Note: the PDK is modified. The flow below ran on IHP SG13G2 with a modified .lib file, in which the cells' delays, pin capacitances and power were randomly rescaled. The results are therefore not those of the original IHP SG13G2. The other PDK files (.lef, .gds, wire RC) are unchanged.

==> src/rtl/wts_channel_mixer_5ch.sv <==
// Five-channel wave mixer: scales each slot's wave sample by its channel volume,
// sums one slot frame and emits a saturated, shifted mix sample per frame.
// Optional offset-binary output: define WTS_MIXER_UNSIGNED_OUT_EN.
module wts_channel_mixer_5ch #(
  parameter int OUT_BITS = 11,
  parameter int SHIFT    = 3
) (
  input  logic                clk,
  input  logic                reset,
  input  logic [2:0]          active,
  input  logic [7:0]          wave_data,
  input  logic                wave_data_valid,
  input  logic [3:0]          reg_volume_a,
  input  logic [3:0]          reg_volume_b,
  input  logic [3:0]          reg_volume_c,
  input  logic [3:0]          reg_volume_d,
  input  logic [3:0]          reg_volume_e,
  input  logic [4:0]          reg_enable,
  output logic [OUT_BITS-1:0] mix_out,
  output logic                mix_valid
);

  localparam logic [2:0] IDLE_SLOT = 3'd5;
  localparam int         SAT_MAX   = (1 << (OUT_BITS - 1)) - 1;
  localparam int         SAT_MIN   = -(1 << (OUT_BITS - 1));

  localparam logic [OUT_BITS-1:0] POS_LIMIT = {1'b0, {(OUT_BITS-1){1'b1}}};
  localparam logic [OUT_BITS-1:0] NEG_LIMIT = {1'b1, {(OUT_BITS-1){1'b0}}};
  localparam logic [OUT_BITS-1:0] MIDSCALE  = {1'b1, {(OUT_BITS-1){1'b0}}};

`ifdef WTS_MIXER_UNSIGNED_OUT_EN
  localparam logic [OUT_BITS-1:0] MIX_OFFSET = MIDSCALE;
`else
  localparam logic [OUT_BITS-1:0] MIX_OFFSET = '0;
`endif

  logic [2:0]         last_active_q;
  logic [4:0]         done_mask;
  logic signed [11:0] p_q;
  logic               p_valid_q;
  logic signed [14:0] acc;

  logic               slot_is_chan;
  logic [4:0]         slot_sel;
  logic [3:0]         vol_sel;
  logic               capture;
  logic               frame_close;
  logic signed [11:0] wave_ext;
  logic signed [11:0] vol_ext;
  logic signed [11:0] product;
  logic signed [14:0] p_ext;
  logic signed [14:0] frame_sum;
  logic signed [31:0] shifted;
  logic [OUT_BITS-1:0] sat_val;
  logic [OUT_BITS-1:0] mix_next;

  assign slot_is_chan = (active < IDLE_SLOT);
  assign slot_sel     = slot_is_chan ? 5'(5'b00001 << active) : 5'b00000;
  // A slot captures only once per frame; disabled slots never mark themselves done.
  assign capture      = wave_data_valid && |(slot_sel & reg_enable & ~done_mask);
  assign frame_close  = !slot_is_chan && (last_active_q < IDLE_SLOT);

  // NOTE: every always_comb output gets a default first so no latch is inferred.
  always_comb begin
    vol_sel = 4'd0;
    case (active)
      3'd0:    vol_sel = reg_volume_a;
      3'd1:    vol_sel = reg_volume_b;
      3'd2:    vol_sel = reg_volume_c;
      3'd3:    vol_sel = reg_volume_d;
      3'd4:    vol_sel = reg_volume_e;
      default: vol_sel = 4'd0;
    endcase
  end

  // Volume is unsigned, so it is zero-extended before the signed multiply.
  assign wave_ext = {{4{wave_data[7]}}, wave_data};
  assign vol_ext  = {8'd0, vol_sel};
  assign product  = wave_ext * vol_ext;

  assign p_ext     = {{3{p_q[11]}}, p_q};
  assign frame_sum = acc + (p_valid_q ? p_ext : 15'sd0);
  assign shifted   = $signed({{17{frame_sum[14]}}, frame_sum}) >>> SHIFT;

  always_comb begin
    sat_val = shifted[OUT_BITS-1:0];
    if (shifted > SAT_MAX)      sat_val = POS_LIMIT;
    else if (shifted < SAT_MIN) sat_val = NEG_LIMIT;
  end

  assign mix_next = sat_val + MIX_OFFSET;

  // NOTE: sequential state uses non-blocking assignments so every register
  // samples the pre-edge values of the others.
  always_ff @(posedge clk) begin
    if (reset) begin
      last_active_q <= IDLE_SLOT;
      done_mask     <= 5'd0;
      p_q           <= 12'sd0;
      p_valid_q     <= 1'b0;
      acc           <= 15'sd0;
      mix_out       <= MIX_OFFSET;
      mix_valid     <= 1'b0;
    end else begin
      last_active_q <= active;
      p_valid_q     <= capture;
      mix_valid     <= 1'b0;
      if (capture) begin
        p_q       <= product;
        done_mask <= done_mask | slot_sel;
      end
      // Close folds in any pending product, so it never leaks into the next frame.
      if (frame_close) begin
        acc       <= 15'sd0;
        done_mask <= 5'd0;
        mix_out   <= mix_next;
        mix_valid <= 1'b1;
      end else if (p_valid_q) begin
        acc <= acc + p_ext;
      end
    end
  end

endmodule

==> config.mk <==
export PLATFORM = ihp-sg13g2
export DESIGN_NAME = wts_channel_mixer_5ch
export DESIGN_NICKNAME = d
export VERILOG_FILES = /design/src/rtl/wts_channel_mixer_5ch.sv
export SDC_FILE = /design/constraint.sdc
export NUM_CORES = 1
export LEC_CHECK = 0
export BUFFER_PORTS_ARGS = -buffer_cell sg13g2_buf_2
export CORE_ASPECT_RATIO = 1.5
export CORE_MARGIN = 24
export CORE_UTILIZATION = 61
export CTS_CLUSTER_DIAMETER = 40
export DETAILED_ROUTE_END_ITERATION = 7
export LIB_FILES = /design/modified/sg13g2_stdcell_typ_1p20V_25C.lib
export PLACE_DENSITY_LB_ADDON = 0.08
export SYNTH_ARGS = -nofsm -noshare
export SYNTH_HDL_FRONTEND = slang
export SYNTH_SLANG_ARGS = --single-unit
export TNS_END_PERCENT = 20
==> constraint.sdc <==
create_clock -name clk -period 5.1 [get_ports clk]
set_input_delay 1.53 -clock clk [delete_from_list [all_inputs] [get_ports clk]]
set_output_delay 1.53 -clock clk [all_outputs]
set_load 0.03 [all_outputs]
==> ihp-sg13g2_excerpts/config.mk <==
# Some lines of ihp-sg13g2/config.mk
# A value set with ?= is a default, which the design's own settings replace.
export DONT_USE_CELLS += \
sg13g2_lgcp_1 \
sg13g2_sighold \
sg13g2_slgcp_1 \
sg13g2_dfrbp_2
export IO_PLACER_V ?= Metal2
export IO_PLACER_H ?= Metal3
export MIN_ROUTING_LAYER    ?= Metal2
export MAX_ROUTING_LAYER    ?= Metal5
==> ihp-sg13g2_excerpts/tech.lef <==
# Some lines of ihp-sg13g2/lef/sg13g2_tech.lef
LAYER Metal2
  TYPE ROUTING ;
  DIRECTION VERTICAL ;
  PITCH 0.48 ;
  WIDTH 0.20 ;
END Metal2
LAYER Metal3
  TYPE ROUTING ;
  DIRECTION HORIZONTAL ;
  PITCH 0.42 ;
  WIDTH 0.20 ;
END Metal3
LAYER Metal4
  TYPE ROUTING ;
  DIRECTION VERTICAL ;
  PITCH 0.48 ;
  WIDTH 0.20 ;
END Metal4
LAYER Metal5
  TYPE ROUTING ;
  DIRECTION HORIZONTAL ;
  PITCH 0.42 ;
  WIDTH 0.20 ;
END Metal5
# Some lines of ihp-sg13g2/lef/sg13g2_stdcell.lef
SITE CoreSite
  CLASS CORE ;
  SIZE 0.48 BY 3.78 ;
END CoreSite
==> ihp-sg13g2_excerpts/setRC.tcl <==
# Some lines of ihp-sg13g2/setRC.tcl
# Resistance in kohm and capacitance in pF, per um of wire. Final timing uses extracted values instead.
set_layer_rc -layer Metal2 -resistance 2.53519E-03 -capacitance 1.69121E-04
set_layer_rc -layer Metal3 -resistance 1.54329E-03 -capacitance 1.82832E-04
set_layer_rc -layer Metal4 -resistance 6.31424E-04 -capacitance 1.66454E-04
set_layer_rc -layer Metal5 -resistance 6.84051E-04 -capacitance 8.57431E-05
set_wire_rc -signal -resistance 2.07259E-03 -capacitance 1.73072E-04
set_wire_rc -clock -resistance 2.48603E-03 -capacitance 1.44812E-04
==> ihp-sg13g2_excerpts/modified/cells.lib <==
/* Modified .lib (not the original IHP SG13G2 values) */
/* Excerpt of the modified library that the flow read. It holds, for a selection of cell families,
   the type with the most total area after synthesis. Some cells of the worst setup path after
   layout are included. Some of that path's arcs have their delay table, with only the index points
   near the path's slews and loads. Where several tables fit an arc's edges, the slowest sets its
   delay; tables that set no delay on this path are left out. Further tables are examples, with
   their first few index points only. Everything else is left out. */
/* /design/modified/sg13g2_stdcell_typ_1p20V_25C.lib (modified) */
library (sg13g2_stdcell_typ_1p20V_25C) {
  delay_model : table_lookup;
  capacitive_load_unit (1,pf);
  leakage_power_unit : "1pW";
  time_unit : "1ns";
  voltage_unit : "1V";
  nom_voltage : 1.2;
  power_lut_template (POWER_7x7ds1) {
    variable_1 : input_transition_time;
    variable_2 : total_output_net_capacitance;
  }
  lu_table_template (TIMING_DELAY_7x7ds1) {
    variable_1 : input_net_transition;
    variable_2 : total_output_net_capacitance;
  }
  power_lut_template (passive_POWER_7x1ds1) {
    variable_1 : input_transition_time;
  }
  cell (sg13g2_a21oi_1) {
    area : 9.072;
    cell_leakage_power : 164.847;
    pin (Y) {
      direction : "output";
      function : "!((A1*A2)+B1)";
      internal_power () {
        related_pin : "B1";
        rise_power (POWER_7x7ds1) {
          index_1 ("0.0186, 0.0966");
          index_2 ("0.001, 0.0234");
          values ( \
            "0.0029985, 0.00359676", \
            "0.00291902, 0.00326401" \
          );
        }
      }
    }
    pin (A1) {
      direction : "input";
      capacitance : 0.00271253;
      rise_capacitance : 0.00268733;
      fall_capacitance : 0.00273773;
    }
    pin (A2) {
      direction : "input";
      capacitance : 0.00274454;
      rise_capacitance : 0.00278624;
      fall_capacitance : 0.00270284;
    }
    pin (B1) {
      direction : "input";
      capacitance : 0.00259046;
      rise_capacitance : 0.00265392;
      fall_capacitance : 0.00252701;
    }
  }
  cell (sg13g2_a22oi_1) {
    area : 10.8486;
    pin (Y) {
      direction : "output";
      function : "!((A1*A2)+(B1*B2))";
      timing () {
        related_pin : "B1";
        timing_sense : negative_unate;
        timing_type : combinational;
        when : "(A1 * !A2)";
        cell_rise (TIMING_DELAY_7x7ds1) {
          index_1 ("0.0186, 0.0966, 0.174");
          index_2 ("0.001, 0.0234");
          values ( \
            "0.0507409, 0.168464", \
            "0.0779583, 0.200452", \
            "0.0965232, 0.231074" \
          );
        }
      }
    }
    pin (A1) {
      direction : "input";
      capacitance : 0.00279325;
      rise_capacitance : 0.00277251;
      fall_capacitance : 0.00281399;
    }
    pin (A2) {
      direction : "input";
      capacitance : 0.00278612;
      rise_capacitance : 0.00283235;
      fall_capacitance : 0.0027399;
    }
    pin (B1) {
      direction : "input";
      capacitance : 0.00273408;
      rise_capacitance : 0.00285754;
      fall_capacitance : 0.00261063;
    }
    pin (B2) {
      direction : "input";
      capacitance : 0.00271385;
      rise_capacitance : 0.00277091;
      fall_capacitance : 0.0026568;
    }
  }
  cell (sg13g2_and3_1) {
    area : 12.7008;
    cell_leakage_power : 261.058;
    pin (X) {
      direction : "output";
      function : "(A*B*C)";
      timing () {
        related_pin : "A";
        timing_sense : positive_unate;
        timing_type : combinational;
        cell_rise (TIMING_DELAY_7x7ds1) {
          index_1 ("0.0186, 0.0966");
          index_2 ("0.001, 0.0234, 0.039");
          values ( \
            "0.0970924, 0.178749, 0.226229", \
            "0.131436, 0.213643, 0.261435" \
          );
        }
      }
    }
    pin (A) {
      direction : "input";
      capacitance : 0.00220608;
      rise_capacitance : 0.00219988;
      fall_capacitance : 0.00221226;
    }
    pin (B) {
      direction : "input";
      capacitance : 0.00218754;
      rise_capacitance : 0.00222418;
      fall_capacitance : 0.00215089;
    }
    pin (C) {
      direction : "input";
      capacitance : 0.00219456;
      rise_capacitance : 0.00224165;
      fall_capacitance : 0.00214746;
    }
  }
  cell (sg13g2_buf_1) {
    area : 7.2576;
    cell_leakage_power : 191.952;
    pin (X) {
      direction : "output";
      function : "A";
      timing () {
        related_pin : "A";
        timing_sense : positive_unate;
        timing_type : combinational;
        cell_fall (TIMING_DELAY_7x7ds1) {
          index_1 ("0.0186, 0.0966");
          index_2 ("0.001, 0.0234, 0.039, 0.0648");
          values ( \
            "0.0505904, 0.103575, 0.137063, 0.192161", \
            "0.082062, 0.136451, 0.170002, 0.225144" \
          );
        }
      }
    }
    pin (A) {
      direction : "input";
      capacitance : 0.00199178;
      rise_capacitance : 0.0020176;
      fall_capacitance : 0.00196596;
    }
  }
  cell (sg13g2_dfrbpq_1) {
    area : 48.9888;
    cell_leakage_power : 1266.08;
    pin (Q) {
      direction : "output";
      function : "IQ";
      timing () {
        related_pin : "CLK";
        timing_sense : non_unate;
        timing_type : rising_edge;
        cell_rise (TIMING_DELAY_7x7ds1) {
          index_1 ("0.0186, 0.0966");
          index_2 ("0.001, 0.0234, 0.039");
          values ( \
            "0.142244, 0.201616, 0.241034", \
            "0.176434, 0.236329, 0.275852" \
          );
        }
      }
    }
    pin (CLK) {
      direction : "input";
      capacitance : 0.00312974;
      rise_capacitance : 0.00335537;
      fall_capacitance : 0.0028665;
      internal_power () {
        rise_power (passive_POWER_7x1ds1) {
          index_1 ("0.0186, 0.0966");
          values ( \
            "0.0107154, 0.0103407" \
          );
        }
      }
    }
    pin (D) {
      direction : "input";
      capacitance : 0.00160417;
      rise_capacitance : 0.00159277;
      fall_capacitance : 0.00161558;
    }
    pin (RESET_B) {
      direction : "input";
      capacitance : 0.00574793;
      rise_capacitance : 0.00575915;
      fall_capacitance : 0.00573857;
    }
    ff (IQ,IQN) {
      clear : "RESET_B'";
      clocked_on : "CLK";
      next_state : "D";
    }
  }
  cell (sg13g2_inv_1) {
    area : 5.4432;
    cell_leakage_power : 115.926;
    pin (Y) {
      direction : "output";
      function : "!(A)";
      timing () {
        related_pin : "A";
        timing_sense : negative_unate;
        timing_type : combinational;
        cell_rise (TIMING_DELAY_7x7ds1) {
          index_1 ("0.0186, 0.0966");
          index_2 ("0.001, 0.0234");
          values ( \
            "0.0191252, 0.0789541", \
            "0.0370451, 0.118462" \
          );
        }
      }
    }
    pin (A) {
      direction : "input";
      capacitance : 0.00352696;
      rise_capacitance : 0.00359062;
      fall_capacitance : 0.00346332;
    }
  }
  cell (sg13g2_mux2_1) {
    area : 18.144;
    cell_leakage_power : 507.458;
    pin (X) {
      direction : "output";
      function : "(!S*A0)+(S*A1)";
      timing () {
        related_pin : "A0";
        timing_sense : positive_unate;
        timing_type : combinational;
        cell_rise (TIMING_DELAY_7x7ds1) {
          index_1 ("0.0186, 0.0966, 0.174");
          index_2 ("0.001, 0.0234");
          values ( \
            "0.12442, 0.235637", \
            "0.180349, 0.29209", \
            "0.218408, 0.331555" \
          );
        }
      }
    }
    pin (A0) {
      direction : "input";
      capacitance : 0.00228005;
      rise_capacitance : 0.00231487;
      fall_capacitance : 0.00224523;
    }
    pin (A1) {
      direction : "input";
      capacitance : 0.00236538;
      rise_capacitance : 0.00240006;
      fall_capacitance : 0.0023307;
    }
    pin (S) {
      direction : "input";
      capacitance : 0.00414125;
      rise_capacitance : 0.0041792;
      fall_capacitance : 0.0041033;
    }
  }
  cell (sg13g2_nand2_1) {
    area : 7.2576;
    cell_leakage_power : 215.301;
    pin (Y) {
      direction : "output";
      function : "!(A*B)";
      internal_power () {
        related_pin : "B";
        rise_power (POWER_7x7ds1) {
          index_1 ("0.0186, 0.0966");
          index_2 ("0.001, 0.0234");
          values ( \
            "0.00214833, 0.00231082", \
            "0.00198032, 0.00216089" \
          );
        }
      }
    }
    pin (A) {
      direction : "input";
      capacitance : 0.00352083;
      rise_capacitance : 0.00357172;
      fall_capacitance : 0.00346995;
    }
    pin (B) {
      direction : "input";
      capacitance : 0.00363331;
      rise_capacitance : 0.00377716;
      fall_capacitance : 0.00348944;
    }
  }
  cell (sg13g2_nand2_2) {
    area : 10.8864;
    pin (Y) {
      direction : "output";
      function : "!(A*B)";
      timing () {
        related_pin : "B";
        timing_sense : negative_unate;
        timing_type : combinational;
        cell_rise (TIMING_DELAY_7x7ds1) {
          index_1 ("0.0966, 0.174, 0.3294");
          index_2 ("0.001, 0.0468, 0.078");
          values ( \
            "0.0614536, 0.168215, 0.224645", \
            "0.0771112, 0.211738, 0.274189", \
            "0.0978517, 0.280111, 0.358042" \
          );
        }
      }
    }
    pin (A) {
      direction : "input";
      capacitance : 0.00682178;
      rise_capacitance : 0.00693475;
      fall_capacitance : 0.00670882;
    }
    pin (B) {
      direction : "input";
      capacitance : 0.00697002;
      rise_capacitance : 0.00726182;
      fall_capacitance : 0.00667822;
    }
  }
  cell (sg13g2_nor2_1) {
    area : 7.2576;
    cell_leakage_power : 134.336;
    pin (Y) {
      direction : "output";
      function : "!(A+B)";
    }
    pin (A) {
      direction : "input";
      capacitance : 0.00285824;
      rise_capacitance : 0.00283145;
      fall_capacitance : 0.00288503;
    }
    pin (B) {
      direction : "input";
      capacitance : 0.00274392;
      rise_capacitance : 0.0028132;
      fall_capacitance : 0.00267462;
    }
  }
  cell (sg13g2_nor2b_1) {
    area : 9.072;
    pin (Y) {
      direction : "output";
      function : "!(A+!B_N)";
      timing () {
        related_pin : "B_N";
        timing_sense : positive_unate;
        timing_type : combinational;
        cell_rise (TIMING_DELAY_7x7ds1) {
          index_1 ("0.0186, 0.0966");
          index_2 ("0.0234, 0.039");
          values ( \
            "0.262127, 0.377962", \
            "0.305711, 0.421902" \
          );
        }
      }
    }
    pin (A) {
      direction : "input";
      capacitance : 0.00274807;
      rise_capacitance : 0.00281754;
      fall_capacitance : 0.00267861;
    }
    pin (B_N) {
      direction : "input";
      capacitance : 0.00212997;
      rise_capacitance : 0.00215836;
      fall_capacitance : 0.0021016;
    }
  }
  cell (sg13g2_o21ai_1) {
    area : 9.072;
    cell_leakage_power : 225.419;
    pin (Y) {
      direction : "output";
      function : "!((A1+A2)*B1)";
      timing () {
        related_pin : "A1";
        timing_sense : negative_unate;
        timing_type : combinational;
        cell_fall (TIMING_DELAY_7x7ds1) {
          index_1 ("0.0186, 0.0966, 0.174");
          index_2 ("0.001, 0.0234, 0.039");
          values ( \
            "0.0662701, 0.202179, 0.294717", \
            "0.104693, 0.252474, 0.345681", \
            "0.128537, 0.295006, 0.391896" \
          );
        }
      }
    }
    pin (A1) {
      direction : "input";
      capacitance : 0.00380985;
      rise_capacitance : 0.00391452;
      fall_capacitance : 0.00370518;
    }
    pin (A2) {
      direction : "input";
      capacitance : 0.00377488;
      rise_capacitance : 0.00398612;
      fall_capacitance : 0.00356364;
    }
    pin (B1) {
      direction : "input";
      capacitance : 0.00362688;
      rise_capacitance : 0.00372857;
      fall_capacitance : 0.00352519;
    }
  }
  cell (sg13g2_or3_1) {
    area : 12.7008;
    cell_leakage_power : 160.938;
    pin (X) {
      direction : "output";
      function : "(A+B+C)";
      timing () {
        related_pin : "A";
        timing_sense : positive_unate;
        timing_type : combinational;
        cell_fall (TIMING_DELAY_7x7ds1) {
          index_1 ("0.0186, 0.0966, 0.174");
          index_2 ("0.001, 0.0234");
          values ( \
            "0.206096, 0.322259", \
            "0.247958, 0.364362", \
            "0.277182, 0.395419" \
          );
        }
      }
    }
    pin (A) {
      direction : "input";
      capacitance : 0.00233481;
      rise_capacitance : 0.00234433;
      fall_capacitance : 0.00232529;
    }
    pin (B) {
      direction : "input";
      capacitance : 0.00227487;
      rise_capacitance : 0.00230794;
      fall_capacitance : 0.00224179;
    }
    pin (C) {
      direction : "input";
      capacitance : 0.00216277;
      rise_capacitance : 0.00224945;
      fall_capacitance : 0.0020761;
    }
  }
  cell (sg13g2_tiehi) {
    area : 7.2576;
    cell_leakage_power : 92.3251;
    pin (L_HI) {
      direction : "output";
      function : "1";
    }
  }
  cell (sg13g2_xnor2_1) {
    area : 14.5152;
    cell_leakage_power : 231.773;
    pin (Y) {
      direction : "output";
      function : "!(A^B)";
    }
    pin (A) {
      direction : "input";
      capacitance : 0.0047223;
      rise_capacitance : 0.00475018;
      fall_capacitance : 0.00469442;
    }
    pin (B) {
      direction : "input";
      capacitance : 0.00427418;
      rise_capacitance : 0.00429207;
      fall_capacitance : 0.00425629;
    }
  }
  cell (sg13g2_xor2_1) {
    area : 14.5152;
    pin (X) {
      direction : "output";
      function : "(A^B)";
      timing () {
        related_pin : "B";
        timing_sense : non_unate;
        timing_type : combinational;
        cell_fall (TIMING_DELAY_7x7ds1) {
          index_1 ("0.0966, 0.174");
          index_2 ("0.001, 0.0234");
          values ( \
            "0.102619, 0.264195", \
            "0.130115, 0.319821" \
          );
        }
      }
    }
    pin (A) {
      direction : "input";
      capacitance : 0.00482603;
      rise_capacitance : 0.00488347;
      fall_capacitance : 0.00476858;
    }
    pin (B) {
      direction : "input";
      capacitance : 0.00431391;
      rise_capacitance : 0.00438209;
      fall_capacitance : 0.00424574;
    }
  }
}
(results with the modified .lib)
# The excerpt's cells in the synthesized netlist
[synth_cells_by_type]
columns = ["cell", "n", "area_um2"]
rows = [
  ["dfrbpq_1", 48, 2351.5],
  ["a21oi_1", 75, 680.4],
  ["nand2_1", 70, 508.0],
  ["nor2_1", 61, 442.7],
  ["o21ai_1", 47, 426.4],
  ["xnor2_1", 29, 420.9],
  ["xor2_1", 22, 319.3],
  ["buf_1", 37, 268.5],
  ["mux2_1", 10, 181.4],
  ["a22oi_1", 15, 162.7],
  ["inv_1", 21, 114.3],
  ["nor2b_1", 11, 99.8],
  ["and3_1", 6, 76.2],
  ["or3_1", 4, 50.8],
  ["nand2_2", 2, 21.8],
  ["tiehi", 1, 7.3],
  ["types not in the excerpt (19)", 174, 1979.5],
  ["total", 633, 8111.6],
]

# Worst setup path after layout, arc by arc
# Extracted parasitics: loads include the wires, and delays are computed at the effective capacitance, not at the whole load.
[layout_launch]
path_type = "in2reg"
port_arrival_ns = 1.5300
[layout_arcs]
columns = ["cell", "arc", "edge_in_out", "wire_delay_in_ns", "in_slew_ns", "fanout", "load_cap_pF", "cell_delay_ns"]
rows = [
  ["buf_2", "A->X", "rise->rise", 0.0001, 0.0002, 5, 0.0202, 0.0734],
  ["nor2b_1", "B_N->Y", "rise->rise", 0.0002, 0.0484, 7, 0.0304, 0.3302],
  ["a22oi_1", "A1->Y", "rise->fall", 0.0003, 0.3362, 7, 0.0378, 0.3143],
  ["nand2_2", "B->Y", "fall->rise", 0.0011, 0.2506, 8, 0.0329, 0.1972],
  ["nand4_1", "C->Y", "rise->fall", 0.0003, 0.1556, 1, 0.0037, 0.1780],
  ["a221oi_1", "A1->Y", "fall->rise", 0.0000, 0.1198, 3, 0.0157, 0.2445],
  ["xnor2_1", "B->Y", "rise->rise", 0.0002, 0.2256, 1, 0.0053, 0.2179],
  ["xor2_1", "B->X", "rise->fall", 0.0000, 0.1562, 2, 0.0081, 0.1818],
  ["a22oi_1", "B1->Y", "fall->rise", 0.0000, 0.1334, 3, 0.0161, 0.1730],
  ["o21ai_1", "A1->Y", "rise->fall", 0.0002, 0.1567, 1, 0.0034, 0.1402],
  ["buf_1", "A->X", "fall->fall", 0.0000, 0.0779, 6, 0.0283, 0.1389],
  ["a221oi_1", "A2->Y", "fall->rise", 0.0003, 0.0900, 6, 0.0257, 0.3267],
  ["nor3_1", "A->Y", "rise->fall", 0.0002, 0.3321, 1, 0.0059, 0.1655],
  ["nor4_1", "A->Y", "fall->rise", 0.0001, 0.1133, 1, 0.0033, 0.2221],
  ["a21oi_1", "A1->Y", "rise->fall", 0.0000, 0.1647, 2, 0.0095, 0.1174],
  ["or3_1", "A->X", "fall->fall", 0.0001, 0.0838, 1, 0.0040, 0.2564],
  ["nand3_1", "B->Y", "fall->rise", 0.0000, 0.0575, 1, 0.0024, 0.0602],
]
[layout_path_end]
arrival_ns = 4.8711
required_ns = 5.2080
setup_slack_ns = 0.3369

(results with the modified .lib)
==> results by group <==
Clock network
  • CTS tree: done
  • Skew-Pair Late Insertion Delay: 0.22 ns
  • CTS Buf Count: 9
  • Clk sinks: 48
  • Clk slew on worst S/H paths: 0.04 ns
  • Clock buffer depth: 2
  • H-tree levels: 3
  • Clock root buffer: buf_4

STA
  • Final worst path period need: 4.76 ns
  • Max-slew violation total from the final report: 0
  • Setup ws final: 0.337 ns
  • FMAX: 210 MHz
  • Worst slew pin tran: 0.506 ns
  • Setup Skew: 0.00328 ns
  • Rel. slew slack: 0.798
  • Pins over their fanout limit: 0
  • Unrepaired setup endpoints after global routing: no
  • Setup violators final: 0
  • Tcrit/Tclk final: 0.934
  • Setup_tns: 0 ns
  • Fin. Hold Viols: 0

Setup path
  • CP Capture Type: flip-flop
  • RR Endpoint: mix_out[3]
  • FF-to-FF path depth: 15
  • Setup crit start: active[1]
  • Crit-path slowest cell: nor2b_1
  • Cells along the critical path: buf_2, nor2b_1, a22oi_1, nand2_2, nand4_1, a221oi_1, xnor2_1, xor2_1, a22oi_1, o21ai_1, buf_1, a221oi_1, nor3_1, nor4_1, a21oi_1, or3_1, nand3_1
  • Critical Path Stages: 17
  • Max incr delay on CP: 0.33 ns
  • Buf/Inv on CP: 2
  • CP Data Arrival Time: 4.87 ns
  • WP data required: 5.21 ns
  • CP Launch Type: input pin
  • End point of the critical path: p_q[10]
  • Slack of the worst reg-to-reg path: 1.76 ns
  • Setup CP Type: input pin to flip-flop
  • CP top delay family: simple AND/OR/NAND/NOR gates
  • Critical path peak fanout: 8
  • Worst flop-to-flop path startpoint: p_q[1]

Routing
  • Pre-antenna DRT Iters: 4
  • DR vias: 4,621
  • DRC errors left: 0
  • Metal3 Routed Length: 5750 um
  • Wl on Metal2: 9530 um
  • Detailed Route WL: 16,500 um
  • Average wire per standard cell: 23.0 um
  • Final ANT Viol Nets: 0
  • 1st-iter DRT viols: 390
  • Max layer used: Metal4
  • Vias per cell: 6.44
  • Routed wl Metal4: 1240 um

Final layout
  • Final nets: 759
  • Inserted Diodes: 0
  • Fin util: 0.683
  • Fill cell count: 669
  • Area Growth Syn to Fin: 7.83%
  • Share of layout cells above drive strength 1: 0.0975

Floorplan
  • Initial core utilization: 0.634
  • Core ar.: 12,800 sq um
  • Total die area: 26,900 sq um
  • Std-Cell Rows: 36
  • # Taps: 0
  • Die W: 142 um
  • I/O pin total: 51
  • Die Span Y: 189 um

Yosys
  • Post-synthesis sequential area ratio: 0.290
  • Top cell type's share of synthesized area: 0.290
  • Average cell area after synthesis: 12.8 sq um
  • #FFs+latches synth: 48
  • Mapped Area: 8110 sq um
  • Dominant cell type by area after synthesis: dfrbpq_1
  • Cells after Synth: 633
  • Dominant synthesized flop cell: dfrbpq_1
  • Synth warn: 1
  • Synth cell types: 35
  • Synth top area cells: dfrbpq_1, a21oi_1, nand2_1

Global routing
  • Vias in the first global route: 4,091
  • Gr ovfl total: 0
  • Global-route usage over all layers: 0.0837
  • Largest net degree at the start of global routing: 9
  • Wire length of the first global-routing pass: 26,000 um
  • Initial antenna violation count: 0

Placed design
  • Port bufs: 50
  • Setup WS pre-CTS: 0.106 ns
  • GP Congestion: 0.543
  • Dpl hpwl: 13,800 um

Pwr
  • Net Switching: 0.000196 W
  • Switching Fraction: 0.236
  • Sequential power share: 0.608
  • PwrDens: 95.1 nW/um^2
  • Clock network fraction of design power: 0.179
  • Design Power: 0.000831 W
  • Maximum vdd drop: 0.600 mV
  • Pleak: 488 nW
  • Combinational Power Share: 0.213
  • Internal: 0.000635 W

Run status
  • Outcome: complete, no violations

Min path
  • Hold WC Path Type: flip-flop to flip-flop

Job
  • Max-cap violation count: 0
==> power by group through the flow <==
stage	Clock, W	Combinational [W]	Sequential [W]
finish	0.000149	0.000177	0.000506
global route	0.000166	0.000196	0.000506
CTS	0.000152	0.000173	0.000506
detailed placement	0	0.000172	0.000512
global placement	0	0.000168	0.000512
floorplan	0	0.000142	0.000509
==> what timing repair did <==
| action | CTS | global route |
|---|---|---|
| setup buffers | 0 | 3 |
| hold buffers | 0 | 0 |
| gates resized for setup | 0 | 2 |
| setup endpoints to repair | 0 | 1 |
==> sequential cells by signal (all words and copies together), names as in the netlist <==
signal and cells:
mix_out 11, p_valid_q 1, done_mask 5, p_q 12, last_active_q 3, mix_valid 1, acc 15
==> layout by cell type, fill, tap and decap left out, drive strengths merged, types with 6 or more instances in the layout <==
master	count
inv	21
o21ai	47
tiehi	48
nor4	10
nand3b	10
a21oi	75
mux2	11
dfrbpq	48
a21o	21
nand3	41
and3	6
nor2	62
a221oi	19
xnor2	29
nand2	72
nor2b	11
buf	99
and2	8
nor3	18
nand2b	6
xor2	22
a22oi	15
nand4	8
==> logic make-up after synthesis <==
group           share of synthesized area
xor+xnor                           0.0913
other cells                      0.000895
flops                               0.290
mux                                0.0248
buf+inv                            0.0879
compound gates                      0.223
simple gates                        0.282
==> through the flow <==
step                std cells  hold slack [ns]  cell area (sq um)
floorplan                 680            0.245               8450
global placement          706            0.257               8580
detailed placement        706            0.262               8580
CTS                       715            0.273               8710
global route              718            0.290               8750
finish                    718            0.270               8750
==> routing by layer <==
layer / vias to the layer above / GRT usage
Metal4: 0 / 0.00152
Metal2: 2053 / 0.249
Metal3: 216 / 0.100
Metal1: 2352 / -
Metal5: - / 0
==> cell usage after synthesis, types with 4 or more instances <==
cell type	count
o21ai_1	47
nor3_1	16
nand2b_1	6
buf_2	14
or3_1	4
a21o_1	21
nand2_1	70
nor4_1	10
inv_1	21
and3_1	6
a221oi_1	19
buf_1	37
xnor2_1	29
mux2_1	10
a22oi_1	15
nand3_1	41
nand4_1	8
dfrbpq_1	48
or2_1	5
nand3b_1	10
xor2_1	22
and2_1	7
nor2_1	61
buf_4	6
a21oi_1	75
nor2b_1	11
==> worst min-delay path by stage <==
| stage | startpoint | to | slack [ns] | depth (start not counted) |
|---|---|---|---|---|
| after CTS | done_mask[0] | done_mask[0] | 0.27 | 2 |
| after detailed placement | done_mask[0] | done_mask[0] | 0.26 | 2 |
| after global placement | done_mask[3] | done_mask[3] | 0.26 | 2 |
| final | done_mask[0] | done_mask[0] | 0.27 | 2 |
| after global routing | done_mask[0] | done_mask[0] | 0.29 | 2 |
| after floorplan | done_mask[2] | done_mask[2] | 0.24 | 2 |
==> worst register-to-register path: stages, from the launching register on <==
cell and delay, ns:
dfrbpq_1 0.19, nor2_1 0.14, or3_1 0.22, nand3_1 0.22, a221oi_1 0.21, o21ai_1 0.17
a21o_1 0.15, o21ai_1 0.23, nand2_1 0.17, a21oi_1 0.09, o21ai_1 0.17, mux2_1 0.29
xor2_1 0.33, o21ai_1 0.26, buf_1 0.19, o21ai_1 0.18
==> area by class of cell <==
| type | instances | area, sq um | share of cell area |
|---|---|---|---|
| inverters | 21 | 114 | 0.0131 |
| flip-flops and latches | 48 | 2350 | 0.269 |
| tie cells | 48 | 348 | 0.0398 |
| repair buffers | 90 | 748 | 0.0855 |
| multi-input cells | 502 | 5050 | 0.578 |
| clock buffers | 9 | 131 | 0.0149 |
Note: power is estimated with default switching activity, not from simulation.
